`config.mk`:
```
export PLATFORM = ihp-sg13g2
export DESIGN_NAME = target_tracker_flat
export DESIGN_NICKNAME = d
export VERILOG_FILES = /design/src/rtl/tracker_pkg.sv /design/src/rtl/target_tracker_if.sv /design/src/rtl/target_bbox_accum.sv /design/src/rtl/target_tracker.sv /design/src/flat_wrapper.sv
export SDC_FILE = /design/constraint.sdc
export NUM_CORES = 1
export LEC_CHECK = 0
export BUFFER_PORTS_ARGS = -buffer_cell sg13g2_buf_2
export CAP_MARGIN = 20
export CORE_ASPECT_RATIO = 0.6
export CORE_MARGIN = 20
export CORE_UTILIZATION = 42
export DETAILED_ROUTE_END_ITERATION = 7
export PLACE_DENSITY = 0.65
export SLEW_MARGIN = 20
export SYNTH_ARGS = -nofsm -noshare
export SYNTH_HDL_FRONTEND = slang
export SYNTH_SLANG_ARGS = --single-unit
```
`constraint.sdc`:
```
create_clock -name clk -period 7.5 [get_ports clk]
set_input_delay 0.75 -clock clk [delete_from_list [all_inputs] [get_ports clk]]
set_output_delay 0.75 -clock clk [all_outputs]
set_load 0.1 [all_outputs]
```
`src/rtl/tracker_pkg.sv`:
```
`default_nettype none
// ============================================================================
// Module   : tracker_pkg
// Purpose  : Shared types and constants for the paddle target tracker.
//            - state_t    : tracker FSM states
//            - widths     : coordinate, pixel count and signed delta widths
//            - defaults   : active frame geometry
// Revision : 1.0  initial release
// ============================================================================
package tracker_pkg;

    localparam int c_COORD_W   = 10;
    localparam int c_CNT_W     = 19;
    localparam int c_DELTA_W   = 11;

    localparam int c_H_ACT_DEF = 640;
    localparam int c_V_ACT_DEF = 480;

    // Initial extremes of the bounding box: min at the top of the range and
    // max at the bottom, so the first target pixel overwrites both.
    localparam logic [c_COORD_W-1:0] c_COORD_MAX = '1;
    localparam logic [c_COORD_W-1:0] c_COORD_MIN = '0;

    typedef enum logic [1:0] {
        IDLE   = 2'd0,
        ACCUM  = 2'd1,
        COMMIT = 2'd2
    } state_t;

endpackage : tracker_pkg
`default_nettype wire

```
`src/rtl/target_tracker_if.sv`:
```
`default_nettype none
// ============================================================================
// Module   : target_tracker_if
// Purpose  : Pixel-stream input and per-frame object estimate of the tracker.
// Ports    : pix_en, x_pixel, y_pixel, is_target_color   (stream -> tracker)
//            track_valid, obj_x/y/w/h, obj_dx/dy,
//            pix_count, frame_done                       (tracker -> users)
//            master : pixel source / estimate consumer
//            slave  : tracker
// Revision : 1.0  initial release
// ============================================================================
interface target_tracker_if;
    import tracker_pkg::*;

    logic                        pix_en;
    logic [c_COORD_W-1:0]        x_pixel;
    logic [c_COORD_W-1:0]        y_pixel;
    logic                        is_target_color;

    logic                        track_valid;
    logic [c_COORD_W-1:0]        obj_x;
    logic [c_COORD_W-1:0]        obj_y;
    logic [c_COORD_W-1:0]        obj_w;
    logic [c_COORD_W-1:0]        obj_h;
    logic signed [c_DELTA_W-1:0] obj_dx;
    logic signed [c_DELTA_W-1:0] obj_dy;
    logic [c_CNT_W-1:0]          pix_count;
    logic                        frame_done;

    modport master (
        output pix_en, x_pixel, y_pixel, is_target_color,
        input  track_valid, obj_x, obj_y, obj_w, obj_h,
               obj_dx, obj_dy, pix_count, frame_done
    );

    modport slave (
        input  pix_en, x_pixel, y_pixel, is_target_color,
        output track_valid, obj_x, obj_y, obj_w, obj_h,
               obj_dx, obj_dy, pix_count, frame_done
    );

endinterface : target_tracker_if
`default_nettype wire

```
`src/rtl/target_bbox_accum.sv`:
```
`default_nettype none
// ============================================================================
// Module   : target_bbox_accum
// Purpose  : Bounding-box and hit-count accumulator for one frame.
// Ports    : clk, reset             clock, synchronous active-high reset
//            clear_i                return accumulators to their empty values
//            sample_i               a qualified pixel is present this cycle
//            hit_i                  that pixel matches the target colour
//            x_i, y_i               pixel coordinates
//            min_x_o..max_y_o       current bounding box
//            cnt_o                  target pixels seen (saturating)
//            clear_i and sample_i together restart the frame with that pixel.
// Revision : 1.0  initial release
// ============================================================================
module target_bbox_accum
    import tracker_pkg::*;
(
    input  wire logic                 clk,
    input  wire logic                 reset,
    input  wire logic                 clear_i,
    input  wire logic                 sample_i,
    input  wire logic                 hit_i,
    input  wire logic [c_COORD_W-1:0] x_i,
    input  wire logic [c_COORD_W-1:0] y_i,
    output logic      [c_COORD_W-1:0] min_x_o,
    output logic      [c_COORD_W-1:0] max_x_o,
    output logic      [c_COORD_W-1:0] min_y_o,
    output logic      [c_COORD_W-1:0] max_y_o,
    output logic      [c_CNT_W-1:0]   cnt_o
);

    logic [c_COORD_W-1:0] min_x_q, min_x_d, max_x_q, max_x_d;
    logic [c_COORD_W-1:0] min_y_q, min_y_d, max_y_q, max_y_d;
    logic [c_CNT_W-1:0]   cnt_q, cnt_d;

    // Starting point for this cycle's update: either the running values or,
    // when clearing, the empty-frame values so a restart pixel still counts.
    logic [c_COORD_W-1:0] w_min_x_b, w_max_x_b, w_min_y_b, w_max_y_b;
    logic [c_CNT_W-1:0]   w_cnt_b;

    always_comb begin
        w_min_x_b = clear_i ? c_COORD_MAX : min_x_q;
        w_max_x_b = clear_i ? c_COORD_MIN : max_x_q;
        w_min_y_b = clear_i ? c_COORD_MAX : min_y_q;
        w_max_y_b = clear_i ? c_COORD_MIN : max_y_q;
        w_cnt_b   = clear_i ? '0          : cnt_q;

        min_x_d = w_min_x_b;
        max_x_d = w_max_x_b;
        min_y_d = w_min_y_b;
        max_y_d = w_max_y_b;
        cnt_d   = w_cnt_b;

        if (sample_i && hit_i) begin
            if (x_i < w_min_x_b) min_x_d = x_i;
            if (x_i > w_max_x_b) max_x_d = x_i;
            if (y_i < w_min_y_b) min_y_d = y_i;
            if (y_i > w_max_y_b) max_y_d = y_i;
            if (w_cnt_b != '1)   cnt_d   = w_cnt_b + c_CNT_W'(1);
        end
    end

    always_ff @(posedge clk) begin
        if (reset) begin
            min_x_q <= c_COORD_MAX;
            max_x_q <= c_COORD_MIN;
            min_y_q <= c_COORD_MAX;
            max_y_q <= c_COORD_MIN;
            cnt_q   <= '0;
        end else begin
            min_x_q <= min_x_d;
            max_x_q <= max_x_d;
            min_y_q <= min_y_d;
            max_y_q <= max_y_d;
            cnt_q   <= cnt_d;
        end
    end

    assign min_x_o = min_x_q;
    assign max_x_o = max_x_q;
    assign min_y_o = min_y_q;
    assign max_y_o = max_y_q;
    assign cnt_o   = cnt_q;

endmodule : target_bbox_accum
`default_nettype wire

```
`src/rtl/target_tracker.sv`:
```
`default_nettype none
// ============================================================================
// Module   : target_tracker
// Purpose  : Once-per-frame paddle estimate from per-pixel target hits.
//            Aligns to pixel (0,0), accumulates a bounding box over the
//            frame, and on the last active pixel commits centre, size,
//            velocity, pixel count and track status with a frame_done pulse.
// Ports    : clk    pixel clock
//            reset  synchronous active-high reset
//            trk    target_tracker_if.slave (pixel stream in, estimate out)
// Revision : 1.0  initial release
// ============================================================================
module target_tracker
    import tracker_pkg::*;
#(
    parameter int H_ACT       = c_H_ACT_DEF,
    parameter int V_ACT       = c_V_ACT_DEF,
    parameter int MIN_COUNT   = 64,
    parameter int LOST_FRAMES = 4
)(
    input  wire logic       clk,
    input  wire logic       reset,
    target_tracker_if.slave trk
);

    localparam logic [c_COORD_W-1:0] c_X_LAST = c_COORD_W'(H_ACT - 1);
    localparam logic [c_COORD_W-1:0] c_Y_LAST = c_COORD_W'(V_ACT - 1);
    localparam logic [3:0]           c_LOST   = 4'(LOST_FRAMES);

    state_t state_q, state_d;
    logic   w_clear, w_sample, w_commit;
    logic   w_is_start, w_is_end;

    logic [c_COORD_W-1:0] w_min_x, w_max_x, w_min_y, w_max_y;
    logic [c_CNT_W-1:0]   w_cnt;

    assign w_is_start = trk.pix_en && (trk.x_pixel == '0) && (trk.y_pixel == '0);
    assign w_is_end   = trk.pix_en && (trk.x_pixel == c_X_LAST)
                                   && (trk.y_pixel == c_Y_LAST);

    // ------------------------------------------------------------------
    // Frame FSM
    // ------------------------------------------------------------------
    always_ff @(posedge clk) begin
        if (reset) state_q <= IDLE;
        else       state_q <= state_d;
    end

    always_comb begin
        state_d  = state_q;
        w_clear  = 1'b0;
        w_sample = 1'b0;
        w_commit = 1'b0;
        case (state_q)
            IDLE: begin
                if (w_is_start) begin
                    w_clear  = 1'b1;
                    w_sample = 1'b1;
                    state_d  = ACCUM;
                end
            end
            ACCUM: begin
                if (trk.pix_en) begin
                    w_sample = 1'b1;
                    // A fresh (0,0) either opens the next frame after a commit
                    // (accumulators already empty) or signals an upstream resync;
                    // both cases restart from this pixel.
                    if (w_is_start)    w_clear = 1'b1;
                    else if (w_is_end) state_d = COMMIT;
                end
            end
            COMMIT: begin
                w_commit = 1'b1;
                w_clear  = 1'b1;
                state_d  = ACCUM;
            end
            default: state_d = IDLE;
        endcase
    end

    target_bbox_accum u_accum (
        .clk      (clk),
        .reset    (reset),
        .clear_i  (w_clear),
        .sample_i (w_sample),
        .hit_i    (trk.is_target_color),
        .x_i      (trk.x_pixel),
        .y_i      (trk.y_pixel),
        .min_x_o  (w_min_x),
        .max_x_o  (w_max_x),
        .min_y_o  (w_min_y),
        .max_y_o  (w_max_y),
        .cnt_o    (w_cnt)
    );

    // ------------------------------------------------------------------
    // Commit datapath
    // ------------------------------------------------------------------
    logic                        track_valid_q;
    logic [c_COORD_W-1:0]        obj_x_q, obj_y_q, obj_w_q, obj_h_q;
    logic signed [c_DELTA_W-1:0] obj_dx_q, obj_dy_q;
    logic [c_CNT_W-1:0]          pix_count_q;
    logic                        frame_done_q;
    logic [3:0]                  lost_cnt_q;

    logic                        w_hit;
    logic [c_COORD_W:0]          w_sum_x, w_sum_y;
    logic [c_COORD_W-1:0]        w_cx, w_cy, w_bw, w_bh;
    logic signed [c_DELTA_W-1:0] w_dx, w_dy;
    logic [3:0]                  w_lost_next;

    assign w_hit   = (w_cnt >= c_CNT_W'(MIN_COUNT));
    assign w_sum_x = {1'b0, w_min_x} + {1'b0, w_max_x};
    assign w_sum_y = {1'b0, w_min_y} + {1'b0, w_max_y};
    assign w_cx    = c_COORD_W'(w_sum_x >> 1);
    assign w_cy    = c_COORD_W'(w_sum_y >> 1);
    assign w_bw    = w_max_x - w_min_x + c_COORD_W'(1);
    assign w_bh    = w_max_y - w_min_y + c_COORD_W'(1);

    // Velocity is only meaningful against a centre from a tracked frame.
    assign w_dx = track_valid_q ? $signed({1'b0, w_cx} - {1'b0, obj_x_q}) : '0;
    assign w_dy = track_valid_q ? $signed({1'b0, w_cy} - {1'b0, obj_y_q}) : '0;

    assign w_lost_next = (lost_cnt_q >= c_LOST) ? c_LOST : lost_cnt_q + 4'd1;

    always_ff @(posedge clk) begin
        if (reset) begin
            track_valid_q <= 1'b0;
            obj_x_q       <= '0;
            obj_y_q       <= '0;
            obj_w_q       <= '0;
            obj_h_q       <= '0;
            obj_dx_q      <= '0;
            obj_dy_q      <= '0;
            pix_count_q   <= '0;
            frame_done_q  <= 1'b0;
            lost_cnt_q    <= c_LOST;
        end else begin
            frame_done_q <= w_commit;
            if (w_commit) begin
                pix_count_q <= w_cnt;
                if (w_hit) begin
                    obj_x_q       <= w_cx;
                    obj_y_q       <= w_cy;
                    obj_w_q       <= w_bw;
                    obj_h_q       <= w_bh;
                    obj_dx_q      <= w_dx;
                    obj_dy_q      <= w_dy;
                    track_valid_q <= 1'b1;
                    lost_cnt_q    <= '0;
                end else begin
                    obj_dx_q   <= '0;
                    obj_dy_q   <= '0;
                    lost_cnt_q <= w_lost_next;
                    if (w_lost_next == c_LOST) track_valid_q <= 1'b0;
                end
            end
        end
    end

    assign trk.track_valid = track_valid_q;
    assign trk.obj_x       = obj_x_q;
    assign trk.obj_y       = obj_y_q;
    assign trk.obj_w       = obj_w_q;
    assign trk.obj_h       = obj_h_q;
    assign trk.obj_dx      = obj_dx_q;
    assign trk.obj_dy      = obj_dy_q;
    assign trk.pix_count   = pix_count_q;
    assign trk.frame_done  = frame_done_q;

endmodule : target_tracker
`default_nettype wire
```
`src/flat_wrapper.sv`:
```
// flat-port wrapper written by rule: the top's interface ports become plain ports
module target_tracker_flat import tracker_pkg::*;
#(
    parameter int H_ACT       = c_H_ACT_DEF,
    parameter int V_ACT       = c_V_ACT_DEF,
    parameter int MIN_COUNT   = 64,
    parameter int LOST_FRAMES = 4
)
  (clk, reset, trk_pix_en, trk_x_pixel, trk_y_pixel, trk_is_target_color, trk_track_valid, trk_obj_x, trk_obj_y, trk_obj_w, trk_obj_h, trk_obj_dx, trk_obj_dy, trk_pix_count, trk_frame_done);
  target_tracker_if trk_i ();
  input  wire logic clk;
  input  wire logic reset;
  input wire logic [$bits(trk_i.pix_en)-1:0] trk_pix_en;
  input wire logic [$bits(trk_i.x_pixel)-1:0] trk_x_pixel;
  input wire logic [$bits(trk_i.y_pixel)-1:0] trk_y_pixel;
  input wire logic [$bits(trk_i.is_target_color)-1:0] trk_is_target_color;
  output wire logic [$bits(trk_i.track_valid)-1:0] trk_track_valid;
  output wire logic [$bits(trk_i.obj_x)-1:0] trk_obj_x;
  output wire logic [$bits(trk_i.obj_y)-1:0] trk_obj_y;
  output wire logic [$bits(trk_i.obj_w)-1:0] trk_obj_w;
  output wire logic [$bits(trk_i.obj_h)-1:0] trk_obj_h;
  output wire logic [$bits(trk_i.obj_dx)-1:0] trk_obj_dx;
  output wire logic [$bits(trk_i.obj_dy)-1:0] trk_obj_dy;
  output wire logic [$bits(trk_i.pix_count)-1:0] trk_pix_count;
  output wire logic [$bits(trk_i.frame_done)-1:0] trk_frame_done;
  assign trk_i.pix_en = trk_pix_en;
  assign trk_i.x_pixel = trk_x_pixel;
  assign trk_i.y_pixel = trk_y_pixel;
  assign trk_i.is_target_color = trk_is_target_color;
  assign trk_track_valid = trk_i.track_valid;
  assign trk_obj_x = trk_i.obj_x;
  assign trk_obj_y = trk_i.obj_y;
  assign trk_obj_w = trk_i.obj_w;
  assign trk_obj_h = trk_i.obj_h;
  assign trk_obj_dx = trk_i.obj_dx;
  assign trk_obj_dy = trk_i.obj_dy;
  assign trk_pix_count = trk_i.pix_count;
  assign trk_frame_done = trk_i.frame_done;
  target_tracker #(.H_ACT(H_ACT), .V_ACT(V_ACT), .MIN_COUNT(MIN_COUNT), .LOST_FRAMES(LOST_FRAMES)) u_core (.clk(clk), .reset(reset), .trk(trk_i));
endmodule
```
`ihp-sg13g2_excerpts/config.mk`:
```
# From ihp-sg13g2/config.mk (excerpt)
# The design's config.mk overrides what is set with ?=.
export DONT_USE_CELLS += \
sg13g2_lgcp_1 \
sg13g2_sighold \
sg13g2_slgcp_1 \
sg13g2_dfrbp_2
export MIN_ROUTING_LAYER    ?= Metal2
export MAX_ROUTING_LAYER    ?= Metal5
```
`ihp-sg13g2_excerpts/tech.lef`:
```
# From ihp-sg13g2/lef/sg13g2_tech.lef (excerpt)
LAYER Metal2
  TYPE ROUTING ;
  DIRECTION VERTICAL ;
  PITCH 0.48 ;
  WIDTH 0.20 ;
END Metal2
LAYER Metal3
  TYPE ROUTING ;
  DIRECTION HORIZONTAL ;
  PITCH 0.42 ;
  WIDTH 0.20 ;
END Metal3
LAYER Metal4
  TYPE ROUTING ;
  DIRECTION VERTICAL ;
  PITCH 0.48 ;
  WIDTH 0.20 ;
END Metal4
LAYER Metal5
  TYPE ROUTING ;
  DIRECTION HORIZONTAL ;
  PITCH 0.42 ;
  WIDTH 0.20 ;
END Metal5
# From ihp-sg13g2/lef/sg13g2_stdcell.lef (excerpt)
SITE CoreSite
  CLASS CORE ;
  SIZE 0.48 BY 3.78 ;
END CoreSite
```
`ihp-sg13g2_excerpts/setRC.tcl`:
```
# From ihp-sg13g2/setRC.tcl (excerpt)
# Resistance in kohm and capacitance in pF, per um of wire. Final timing uses extracted values instead.
set_layer_rc -layer Metal2 -resistance 2.53519E-03 -capacitance 1.69121E-04
set_layer_rc -layer Metal3 -resistance 1.54329E-03 -capacitance 1.82832E-04
set_layer_rc -layer Metal4 -resistance 6.31424E-04 -capacitance 1.66454E-04
set_layer_rc -layer Metal5 -resistance 6.84051E-04 -capacitance 8.57431E-05
set_wire_rc -signal -resistance 2.07259E-03 -capacitance 1.73072E-04
set_wire_rc -clock -resistance 2.48603E-03 -capacitance 1.44812E-04
```
`ihp-sg13g2_excerpts/cells.lib`:
```
/* Excerpt of the cell library that the flow read, with its values unchanged. It holds, for a
   selection of cell families, the type with the most total area after synthesis. It also covers
   part of the worst setup path after layout. Delay tables are given for some arcs of that path.
   Where several tables fit an arc's edges, the slowest sets its delay; tables that set no delay on
   this path are left out. Further tables are examples, with their first few index points only.
   Everything else is left out. */
/* ihp-sg13g2/lib/sg13g2_stdcell_typ_1p20V_25C.lib */
library (sg13g2_stdcell_typ_1p20V_25C) {
  delay_model : table_lookup;
  capacitive_load_unit (1,pf);
  leakage_power_unit : "1pW";
  time_unit : "1ns";
  voltage_unit : "1V";
  input_threshold_pct_fall : 50;
  input_threshold_pct_rise : 50;
  nom_temperature : 25;
  nom_voltage : 1.2;
  output_threshold_pct_fall : 50;
  output_threshold_pct_rise : 50;
  slew_lower_threshold_pct_fall : 20;
  slew_lower_threshold_pct_rise : 20;
  slew_upper_threshold_pct_fall : 80;
  slew_upper_threshold_pct_rise : 80;
  operating_conditions (sg13g2_stdcell_typ_1p20V_25C) {
    process : 1;
    temperature : 25;
    voltage : 1.2;
  }
  lu_table_template (TIMING_DELAY_7x7ds1) {
    variable_1 : input_net_transition;
    variable_2 : total_output_net_capacitance;
  }
  power_lut_template (passive_POWER_7x1ds1) {
    variable_1 : input_transition_time;
  }
  cell (sg13g2_a21oi_1) {
    area : 9.072;
    cell_leakage_power : 114.477;
    pin (Y) {
      direction : "output";
      function : "!((A1*A2)+B1)";
    }
    pin (A1) {
      direction : "input";
      capacitance : 0.00301392;
    }
    pin (A2) {
      direction : "input";
      capacitance : 0.00304949;
    }
    pin (B1) {
      direction : "input";
      capacitance : 0.00287829;
    }
  }
  cell (sg13g2_a221oi_1) {
    area : 14.5152;
    pin (Y) {
      direction : "output";
      function : "!((A1*A2)+(B1*B2)+C1)";
      timing () {
        related_pin : "B2";
        timing_sense : negative_unate;
        timing_type : combinational;
        when : "(A1 * !A2 * B1 * !C1)";
        cell_fall (TIMING_DELAY_7x7ds1) {
          index_1 ("0.0186, 0.0966, 0.174, 0.3294, 0.6408, 1.263, 2.5074");
          index_2 ("0.001, 0.0234, 0.039, 0.0648, 0.108, 0.18, 0.3");
          values ( \
            "0.0498867, 0.144557, 0.208951, 0.315094, 0.492748, 0.787983, 1.27972", \
            "0.0800068, 0.18212, 0.247017, 0.353326, 0.530963, 0.826473, 1.31815", \
            "0.100425, 0.214726, 0.282057, 0.389489, 0.567224, 0.862767, 1.35506", \
            "0.129374, 0.268733, 0.343758, 0.457696, 0.638548, 0.934714, 1.42675", \
            "0.1694, 0.353987, 0.444873, 0.575019, 0.771857, 1.07811, 1.5724", \
            "0.220905, 0.479876, 0.597688, 0.762222, 0.994104, 1.3355, 1.85523", \
            "0.286116, 0.650508, 0.818112, 1.03769, 1.33628, 1.75066, 2.34459" \
          );
        }
      }
    }
    pin (A1) {
      direction : "input";
      capacitance : 0.00296655;
    }
    pin (A2) {
      direction : "input";
      capacitance : 0.00300247;
    }
    pin (B1) {
      direction : "input";
      capacitance : 0.00292453;
    }
    pin (B2) {
      direction : "input";
      capacitance : 0.00302059;
    }
    pin (C1) {
      direction : "input";
      capacitance : 0.0028559;
    }
  }
  cell (sg13g2_dfrbpq_1) {
    area : 48.9888;
    cell_leakage_power : 510.516;
    pin (Q) {
      direction : "output";
      function : "IQ";
    }
    pin (CLK) {
      direction : "input";
      capacitance : 0.00276968;
      internal_power () {
        rise_power (passive_POWER_7x1ds1) {
          index_1 ("0.0186, 0.0966, 0.174");
          values ( \
            "0.0110468, 0.0106605, 0.0106869" \
          );
        }
      }
    }
    pin (D) {
      direction : "input";
      capacitance : 0.00141962;
    }
    pin (RESET_B) {
      direction : "input";
      capacitance : 0.00508666;
    }
    ff (IQ,IQN) {
      clear : "RESET_B'";
      clocked_on : "CLK";
      next_state : "D";
    }
  }
  cell (sg13g2_nand2_1) {
    area : 7.2576;
    cell_leakage_power : 81.2456;
    pin (Y) {
      direction : "output";
      function : "!(A*B)";
    }
    pin (A) {
      direction : "input";
      capacitance : 0.00288593;
    }
    pin (B) {
      direction : "input";
      capacitance : 0.00297812;
    }
  }
  cell (sg13g2_nor4_1) {
    area : 10.8864;
    pin (Y) {
      direction : "output";
      function : "!(A+B+C+D)";
      timing () {
        related_pin : "C";
        timing_sense : negative_unate;
        timing_type : combinational;
        cell_fall (TIMING_DELAY_7x7ds1) {
          index_1 ("0.0186, 0.0966, 0.174, 0.3294, 0.6408, 1.263, 2.5074");
          index_2 ("0.001, 0.0234, 0.039, 0.0648, 0.108, 0.18, 0.3");
          values ( \
            "0.0292068, 0.0805655, 0.115359, 0.17273, 0.268886, 0.428424, 0.694622", \
            "0.0591846, 0.127837, 0.164971, 0.223182, 0.3191, 0.478807, 0.744991", \
            "0.0762581, 0.164032, 0.206986, 0.269991, 0.36816, 0.527997, 0.794021", \
            "0.0988753, 0.218884, 0.273313, 0.348912, 0.458717, 0.624486, 0.89124", \
            "0.128001, 0.298578, 0.372956, 0.472194, 0.608739, 0.800557, 1.08461", \
            "0.161195, 0.408584, 0.514906, 0.65203, 0.836714, 1.08117, 1.4199", \
            "0.192162, 0.544527, 0.702036, 0.90352, 1.15986, 1.49871, 1.94061" \
          );
        }
      }
    }
    pin (A) {
      direction : "input";
      capacitance : 0.00298675;
    }
    pin (B) {
      direction : "input";
      capacitance : 0.003003;
    }
    pin (C) {
      direction : "input";
      capacitance : 0.00297233;
    }
    pin (D) {
      direction : "input";
      capacitance : 0.00283259;
    }
  }
  cell (sg13g2_xnor2_1) {
    area : 14.5152;
    cell_leakage_power : 194.767;
    pin (Y) {
      direction : "output";
      function : "!(A^B)";
    }
    pin (A) {
      direction : "input";
      capacitance : 0.00562179;
    }
    pin (B) {
      direction : "input";
      capacitance : 0.00508831;
    }
  }
}
```
[After elaboration in Yosys (flattened, before gate mapping)]
Cells that the tools add are included.
Cells by class
  add/subtract/negate cells: 10
  multiply operators: 0
  divide/modulo/power cells: 0
  magnitude comparators: 6
  eq/ne operators: 10
  shift-type cells: 0
  multiplexer cells: 34
  bitwise operators: 0
  reduce and logical (&&, ||, !) cells: 12
Operator list (count)
  two-way mux 10 bit: 12
  two-way mux 19 bit: 3
  two-way mux 11 bit: 4
  adder 10 x 10 -> 11 bit: 2
  subtractor 10 x 10 -> 11 bit: 2
  adder 10 x 1 -> 10 bit (second input constant): 2
  greater-than comparator 10 bit: 2
  logical NOT 10 bit: 2
  less-than comparator 10 bit: 2
  subtractor 10 bit: 2
  adder 19 x 1 -> 19 bit (second input constant): 1
  greater-or-equal comparator 19 x 7 -> 1 bit (second input constant): 1
  != test 19 bit (second input constant): 1
  equality test 10 bit (second input constant): 1
  equality test 10 x 9 -> 1 bit (second input constant): 1
  two-way mux 2 bit: 4
  two-way mux 4 bit: 2
  two-way mux 1 bit: 6
  case mux 2 bit (3 select lines): 1
  logical AND 1 bit: 5
  adder 4 x 1 -> 4 bit (second input constant): 1
  equality test 4 x 3 -> 1 bit (second input constant): 1
  greater-or-equal comparator 4 x 3 -> 1 bit (second input constant): 1
  != test 2 x 1 -> 1 bit (second input constant): 2
  other kinds (9): 11
Word-level totals
  register bits after elaboration: 148
  bits in latches: 0
  bits in writable memories: 0
  ROM bits: 0
  bits of input ports: 24
  output and inout bits: 83
  memories kept: 0

[Depth between registers and ports, before layout]
  depth after elaboration: 10
  mapped depth: 19

[Modules after synthesis]
From an unflattened synthesis, not the netlist that was laid out.
Second synthesis, totals
  cells, all modules: 1396
  area, all modules: 19189.7 µm²
By module, submodules not included
  target_tracker: times used 1, cells each 868, area each 11791.1 µm²
  target_bbox_accum: times used 1, cells each 528, area each 7398.6 µm²

[Least setup slack after synthesis]
No wires, ideal clock.
  path kind: in2reg
  from: input port trk_y_pixel[5]
  to: register u_core.u_accum.max_y_q[0] (netlist: u_core.u_accum.max_y_o[0])
  setup time: 0.126 ns
  data arrival time: 2.626 ns
  data required time: 7.374 ns
  setup slack: 4.748 ns
  stages on the path: 18
  path buffers: 7
  cell sequence: buf_2 nor4_1 nand2_1 or4_1 buf_1 and2_1 buf_4 buf_2 buf_2 o21ai_1 nand4_1 a22oi_1 a221oi_1 or2_1 buf_2 buf_2 nand3b_1 a21oi_1
Between the ends
  longest elaborated chain between the ends: 9
  elaborated cells between the ends (all ways): 11
  those cells by class: order compare (1); mux (7); reduce/logical (3)
RTL lines
  start: declaration: RTL line flat_wrapper.sv:15  | input wire logic [$bits(trk_i.y_pixel)-1:0] trk_y_pixel;
  logical NOT 10 bit: RTL line target_tracker.sv:37  | assign w_is_start = trk.pix_en && (trk.x_pixel == '0) && (trk.y_pixel == '0);
  logical AND 1 bit: RTL line target_tracker.sv:37
  two-way mux 1 bit: RTL line target_tracker.sv:56, target_tracker.sv:68
  two-way mux 1 bit: RTL line target_tracker.sv:63  | if (trk.pix_en) begin
  case mux 1 bit (3 select lines): RTL line target_tracker.sv:54  | case (state_q)
  two-way mux 10 bit: RTL line target_bbox_accum.sv:45  | w_max_y_b = clear_i ? c_COORD_MIN : max_y_q;
  greater-than comparator 10 bit: RTL line target_bbox_accum.sv:58  | if (y_i > w_max_y_b) max_y_d = y_i;
  two-way mux 10 bit: RTL line target_bbox_accum.sv:58
  two-way mux 10 bit (*): RTL line target_bbox_accum.sv:54  | if (sample_i && hit_i) begin
  end signal: assignment: RTL line target_bbox_accum.sv:68  | max_y_q <= c_COORD_MIN;
  end signal: assignment: RTL line target_bbox_accum.sv:74  | max_y_q <= max_y_d;
  end: declaration: RTL line target_bbox_accum.sv:33  | logic [c_COORD_W-1:0] min_y_q, min_y_d, max_y_q, max_y_d;
Mark *: on every way between the ends. The rest lies on a longest branch, timed or not.
A chain may end at the register's enable or synchronous reset.

[Worst setup path after layout]
  from: register u_core.u_accum.max_x_q[0] (netlist: u_core.u_accum.max_x_o[0])
  to: register u_core.obj_dx_q[9] (netlist: u_core.trk.obj_dx[9])
Between the ends
  longest elaborated chain between the ends: 4
RTL lines
  start: declaration: RTL line target_bbox_accum.sv:32  | logic [c_COORD_W-1:0] min_x_q, min_x_d, max_x_q, max_x_d;
  start signal: assignment: RTL line target_bbox_accum.sv:66  | max_x_q <= c_COORD_MIN;
  start signal: assignment: RTL line target_bbox_accum.sv:72  | max_x_q <= max_x_d;
  adder 10 x 10 -> 11 bit: RTL line target_tracker.sv:113  | assign w_sum_x = {1'b0, w_min_x} + {1'b0, w_max_x};
  subtractor 10 x 10 -> 11 bit: RTL line target_tracker.sv:121  | assign w_dx = track_valid_q ? $signed({1'b0, w_cx} - {1'b0, obj_x_q}) : '0;
  two-way mux 11 bit: RTL line target_tracker.sv:121
  two-way mux 11 bit: RTL line target_tracker.sv:142  | if (w_hit) begin
  end signal: assignment: RTL line target_tracker.sv:147  | obj_dx_q <= w_dx;
  end: declaration: RTL line target_tracker.sv:101  | logic signed [c_DELTA_W-1:0] obj_dx_q, obj_dy_q;
Every way passes these cells.

[Use of the excerpt's cells after synthesis]
Cells by type
  dfrbpq_1: count 147, area 7201.4 µm²
  nand2_1: count 178, area 1291.9 µm²
  xnor2_1: count 84, area 1219.3 µm²
  a21oi_1: count 131, area 1188.4 µm²
  a221oi_1: count 27, area 391.9 µm²
  nor4_1: count 20, area 217.7 µm²
  other types (29): count 846, area 7689.8 µm²
  total: count 1433, area 19200.3 µm²

[Worst setup path after layout, arc by arc]
Loads are pin plus wire capacitance. Wire resistance can move a delay away from a plain table lookup.
Start of the path
  path kind: reg2reg
  clock arrival at the launching flip-flop: 0.3777 ns
Arc by arc
  dfrbpq_1: timing arc CLK to Q, edge in and out rise to rise, wire delay to the input 0.0000 ns, input transition 0.0281 ns, load capacitance 0.0393 pF, arc delay 0.2700 ns
  buf_1: timing arc A to X, edge in and out rise to rise, wire delay to the input 0.0004 ns, input transition 0.1644 ns, load capacitance 0.0348 pF, arc delay 0.1997 ns
  a21o_1: timing arc A1 to X, edge in and out rise to rise, wire delay to the input 0.0004 ns, input transition 0.1480 ns, load capacitance 0.0075 pF, arc delay 0.1543 ns
  a221oi_1: timing arc B2 to Y, edge in and out rise to fall, wire delay to the input 0.0000 ns, input transition 0.0467 ns, load capacitance 0.0148 pF, arc delay 0.1205 ns
  o21ai_1: timing arc A2 to Y, edge in and out fall to rise, wire delay to the input 0.0003 ns, input transition 0.1509 ns, load capacitance 0.0244 pF, arc delay 0.2831 ns
  nand4_1: timing arc C to Y, edge in and out rise to fall, wire delay to the input 0.0001 ns, input transition 0.2698 ns, load capacitance 0.0043 pF, arc delay 0.1689 ns
  a221oi_1: timing arc A1 to Y, edge in and out fall to rise, wire delay to the input 0.0000 ns, input transition 0.1050 ns, load capacitance 0.0110 pF, arc delay 0.2280 ns
  xnor2_1: timing arc A to Y, edge in and out rise to fall, wire delay to the input 0.0001 ns, input transition 0.1990 ns, load capacitance 0.0296 pF, arc delay 0.2481 ns
  o21ai_1: timing arc A2 to Y, edge in and out fall to rise, wire delay to the input 0.0008 ns, input transition 0.1976 ns, load capacitance 0.0051 pF, arc delay 0.1468 ns
  o21ai_1: timing arc A2 to Y, edge in and out rise to fall, wire delay to the input 0.0000 ns, input transition 0.1104 ns, load capacitance 0.0261 pF, arc delay 0.1850 ns
  a221oi_1: timing arc A2 to Y, edge in and out fall to rise, wire delay to the input 0.0002 ns, input transition 0.1821 ns, load capacitance 0.0143 pF, arc delay 0.2926 ns
  buf_1: timing arc A to X, edge in and out rise to rise, wire delay to the input 0.0000 ns, input transition 0.2492 ns, load capacitance 0.0359 pF, arc delay 0.2208 ns
  nor4_1: timing arc C to Y, edge in and out rise to fall, wire delay to the input 0.0003 ns, input transition 0.1524 ns, load capacitance 0.0038 pF, arc delay 0.0817 ns
  or4_1: timing arc B to X, edge in and out fall to fall, wire delay to the input 0.0000 ns, input transition 0.0717 ns, load capacitance 0.0096 pF, arc delay 0.2326 ns
  or4_1: timing arc C to X, edge in and out fall to fall, wire delay to the input 0.0001 ns, input transition 0.0613 ns, load capacitance 0.0042 pF, arc delay 0.1928 ns
  nand3_1: timing arc B to Y, edge in and out fall to rise, wire delay to the input 0.0000 ns, input transition 0.0451 ns, load capacitance 0.0022 pF, arc delay 0.0425 ns
End of the path
  data arrival time: 3.4478 ns
  data required time: 7.7619 ns
  setup slack: 4.3141 ns

==> flow_summary.rst <==
.. list-table::
   :header-rows: 1

   * - Metric
     - Value
   * - Synthesized instance count
     - about 1400
   * - Metal2 Track Usage GR
     - between 15 and 20%
   * - Synth top cells by count
     - 178 x sg13g2_nand2_1, 158 x sg13g2_nor2_1, 147 x sg13g2_dfrbpq_1
   * - Weighted congestion at the end of routability-driven global placement
     - 0.486
   * - Cell Area, Synth
     - around 19000 sq um
   * - Number of clock sinks
     - 147
   * - FF-to-FF End
     - u_core.trk.obj_dx[9]$_SDFFE_PP0P_
   * - Cell Count Post-Placement
     - 1646
   * - Horiz. Die Dim
     - around 320 um
   * - Cell count of the worst reg-to-reg path
     - 15
   * - # IOs
     - between 100 and 150
   * - DR vias/cell
     - ~5.9
   * - GRT overflow
     - 0
   * - Part of the Yosys area used for sequential elements
     - between 30% and 40%
   * - Critical path startpoint
     - u_core.u_accum.max_x_o[0]$_SDFF_PP0_
   * - Initial antenna violation count
     - 0
   * - Fin crit share
     - roughly 42%
   * - Endpoint class of the critical path
     - flop
   * - Die ar.
     - roughly 65000 sq um
   * - Worst reg2reg setup slack
     - around 4.3 ns
   * - Detailed Route WL
     - around 44000 um
   * - Highest clock rate
     - roughly 310 MHz
   * - Setup repair after global routing missed its margin
     - false
   * - Violations in the final reports
     - fanout limit
   * - Diodes inserted
     - 0
   * - Area fraction of the dominant cell type after synthesis
     - about 38%
   * - Clk_skew
     - 0.0171 ns
   * - Avg Cell Area, Syn
     - 13.4 sq um
   * - Yosys Warn Count
     - 1
   * - Count of instances resized after the clock tree is built
     - 0
   * - Die height
     - a little over 200 um
   * - Number of setup buffers added after CTS
     - 0
   * - Clock latency on the worst-skew pair
     - roughly 0.4 ns
   * - Post-synthesis cell type count
     - 35
   * - Detailed-route DRC error count
     - 0
   * - PwrDens
     - about 90 nW/um^2
   * - Final Setup Violations
     - 0
   * - Flop and latch count out of synthesis
     - around 150
   * - Total routing resource utilization after global routing
     - under 10%
   * - Critical path fanouts, max
     - 8
   * - Metal3 layer usage reported by global route
     - between 10% and 20%
   * - Leak
     - between 1000 and 1500 nW
   * - Number of detailed-routing iterations run before antenna repair
     - 5
   * - Number of standard cells in the layout, taps in and fillers out
     - between 1500 and 2000
   * - Number of input and output port buffers inserted
     - between 100 and 150
   * - Class of the tightest hold or removal check
     - reg2reg
   * - Root buffer cell
     - sg13g2_buf_8
   * - Cell type with the largest total area after synthesis
     - sg13g2_dfrbpq_1
   * - Peak-usage layer in the global routing report
     - Metal3
   * - CTS clock-pin slew for the worst setup and hold paths
     - approximately 0.03 ns
   * - Top post-synthesis cells by area
     - sg13g2_dfrbpq_1 38%, sg13g2_nand2_1 6.7%, sg13g2_xnor2_1 6.4%
   * - Most frequently used flop master after synthesis
     - sg13g2_dfrbpq_1
   * - Initial Util
     - 42.9%
   * - Post-DRT Antenna Nets
     - 0
   * - 1st-iter DRT viols
     - 438
   * - Layout overhead on the synthesized area
     - 16.5%
   * - Transition time at the pin with the least slew margin
     - ~0.52 ns
   * - Row Count
     - between 40 and 50
   * - Hold Buf Count CTS
     - 0
   * - Clock tree from TritonCTS
     - done
   * - Min cycle time layout
     - 3.19 ns
   * - Routed wire per std cell
     - between 20 and 30 um
   * - Peak VDD IR
     - 3.05 mV
   * - Via count of the first global-routing pass
     - ~10000
   * - Pin count of the biggest net entering global routing
     - 17
   * - Setup crit end
     - u_core.trk.obj_dx[9]$_SDFFE_PP0P_
   * - Crit path required time
     - around 7.8 ns
   * - Core Region
     - 44800 sq um
   * - Clock buffer count from CTS
     - 49
   * - Global routing Metal4 resource utilization
     - 0%
   * - Final Power
     - 2.02 mW
   * - Wire length of the first global-routing pass
     - approximately 70000 um
   * - TAP cells
     - 0
   * - Worst slew margin relative to its limit
     - 79.1%
   * - Maximum buffer depth of the clock tree
     - 3
   * - Hpwl dp
     - 36000 um
   * - Worst Path Class, Setup
     - reg2reg
   * - Most used standard cell by instance count after synthesis
     - sg13g2_nand2_1
   * - Total number of vias
     - ~10000
   * - Run status
     - finished with violations
   * - Aggregate negative setup slack
     - 0 ns
   * - Max-capacitance violation count
     - 0
   * - R2R Path Start
     - u_core.u_accum.max_x_o[0]$_SDFF_PP0_
   * - Worst hold-check slack
     - ~0.29 ns
   * - Startpoint class of the critical path
     - flop
   * - Number of slew-limit violations in the final report
     - 0
   * - Share of cells above drive strength 1
     - 9.48%
   * - Critical path arrival
     - around 3.5 ns
   * - Max-fanout violation count
     - 1
   * - Hold Violations, Final
     - 0
   * - H-tree lvl count
     - 5
   * - Nets
     - about 1700
[registers in the layout (all words and copies together) (netlist names), 2 cells and up]
| signal | flops |
|---|---|
| u_core.lost_cnt_q | 3 |
| u_core.state_q | 2 |
| u_core.trk.obj_dx | 11 |
| u_core.trk.obj_dy | 11 |
| u_core.trk.obj_h | 10 |
| u_core.trk.obj_w | 10 |
| u_core.trk.obj_x | 10 |
| u_core.trk.obj_y | 10 |
| u_core.trk.pix_count | 19 |
| u_core.u_accum.cnt_o | 19 |
| u_core.u_accum.max_x_o | 10 |
| u_core.u_accum.max_y_o | 10 |
| u_core.u_accum.min_x_o | 10 |
| u_core.u_accum.min_y_o | 10 |
[cell usage in the layout, fill, tap and decap left out, types with 52 or more instances in the layout]
cell type / Yosys / routed
sg13g2_buf_1: 105 / 101
sg13g2_a21oi_1: 131 / 131
sg13g2_inv_1: 60 / 73
sg13g2_buf_2: 27 / 106
sg13g2_nor3_1: 52 / 52
sg13g2_dfrbpq_1: 147 / 147
sg13g2_nor2_1: 158 / 158
sg13g2_tiehi: 1 / 147
sg13g2_o21ai_1: 116 / 116
sg13g2_xnor2_1: 84 / 84
sg13g2_nand2_1: 178 / 178
[worst max-delay path, stage by stage, from the launching register on]
cell             delay (ns)
sg13g2_dfrbpq_1        0.27
sg13g2_buf_1           0.20
sg13g2_a21o_1          0.15
sg13g2_a221oi_1        0.12
sg13g2_o21ai_1         0.28
sg13g2_nand4_1         0.17
sg13g2_a221oi_1        0.23
sg13g2_xnor2_1         0.25
sg13g2_o21ai_1         0.15
sg13g2_o21ai_1         0.19
sg13g2_a221oi_1        0.29
sg13g2_buf_1           0.22
sg13g2_nor4_1          0.08
sg13g2_or4_1           0.23
sg13g2_or4_1           0.19
sg13g2_nand3_1         0.04
[per-layer routing]
layer   share of wire, %  wire length (um)  up-vias
Metal1                 -                 -     5372
Metal2                42             18900     4563
Metal3                56             24800      167
Metal4               1.8               783        6
Metal5             0.045                20        -
[area by class of cell]
type | instances | area (sq um)
clock buffer | 49 | 1500
clock inverter | 13 | 70.8
fill | 2730 | 22400
inverter | 61 | 334
multi-input combinational | 1084 | 10500
sequential | 147 | 7200
tie | 147 | 1070
timing repair buffer | 207 | 1690
[cell families after synthesis]
kind of cell	share of synthesized area, %
and+or+nand+nor	28.4
AOI/OAI and AO/OA	17.4
buffers and inverters	7.75
DFF	37.5
xor gates and xnor gates	7.33
muxes	1.61
other	0.0378
[through the flow]
step	utilization (%)	setup slack (ns)	instance area [sq um]
global route	50.0	4.08	22400
detailed placement	46.5	4.19	20800
finish	50.0	4.31	22400
global placement	46.5	4.27	20800
floorplan	-	4.75	20300
CTS	50.0	4.40	22400
[where the power goes]
| part | total [mW] | internal (mW) | switching [mW] |
|---|---|---|---|
| Clock | 0.935 | 0.638 | 0.296 |
| Sequential | 1.05 | 1.05 | 0.000000142 |
| Combinational | 0.0424 | 0.00957 | 0.0326 |
| Total | 2.02 | 1.69 | 0.328 |
[worst min path at each step]
stage,from,endpoint,slack [ns],cells after the start
after floorplan,u_core.state_q[1]$_SDFFE_PP0P_,u_core.state_q[1]$_SDFFE_PP0P_,0.28,1
after CTS,u_core.trk.obj_dy[10]$_SDFFE_PP0P_,u_core.trk.obj_dy[10]$_SDFFE_PP0P_,0.29,2
final,u_core.trk.obj_dx[10]$_SDFFE_PP0P_,u_core.trk.obj_dx[10]$_SDFFE_PP0P_,0.29,2
after global placement,u_core.trk.obj_dx[10]$_SDFFE_PP0P_,u_core.trk.obj_dx[10]$_SDFFE_PP0P_,0.28,2
after detailed placement,u_core.trk.obj_dy[10]$_SDFFE_PP0P_,u_core.trk.obj_dy[10]$_SDFFE_PP0P_,0.28,2
after global routing,u_core.trk.obj_dy[10]$_SDFFE_PP0P_,u_core.trk.obj_dy[10]$_SDFFE_PP0P_,0.30,2
No activity file was read; power rests on OpenSTA's default activity.
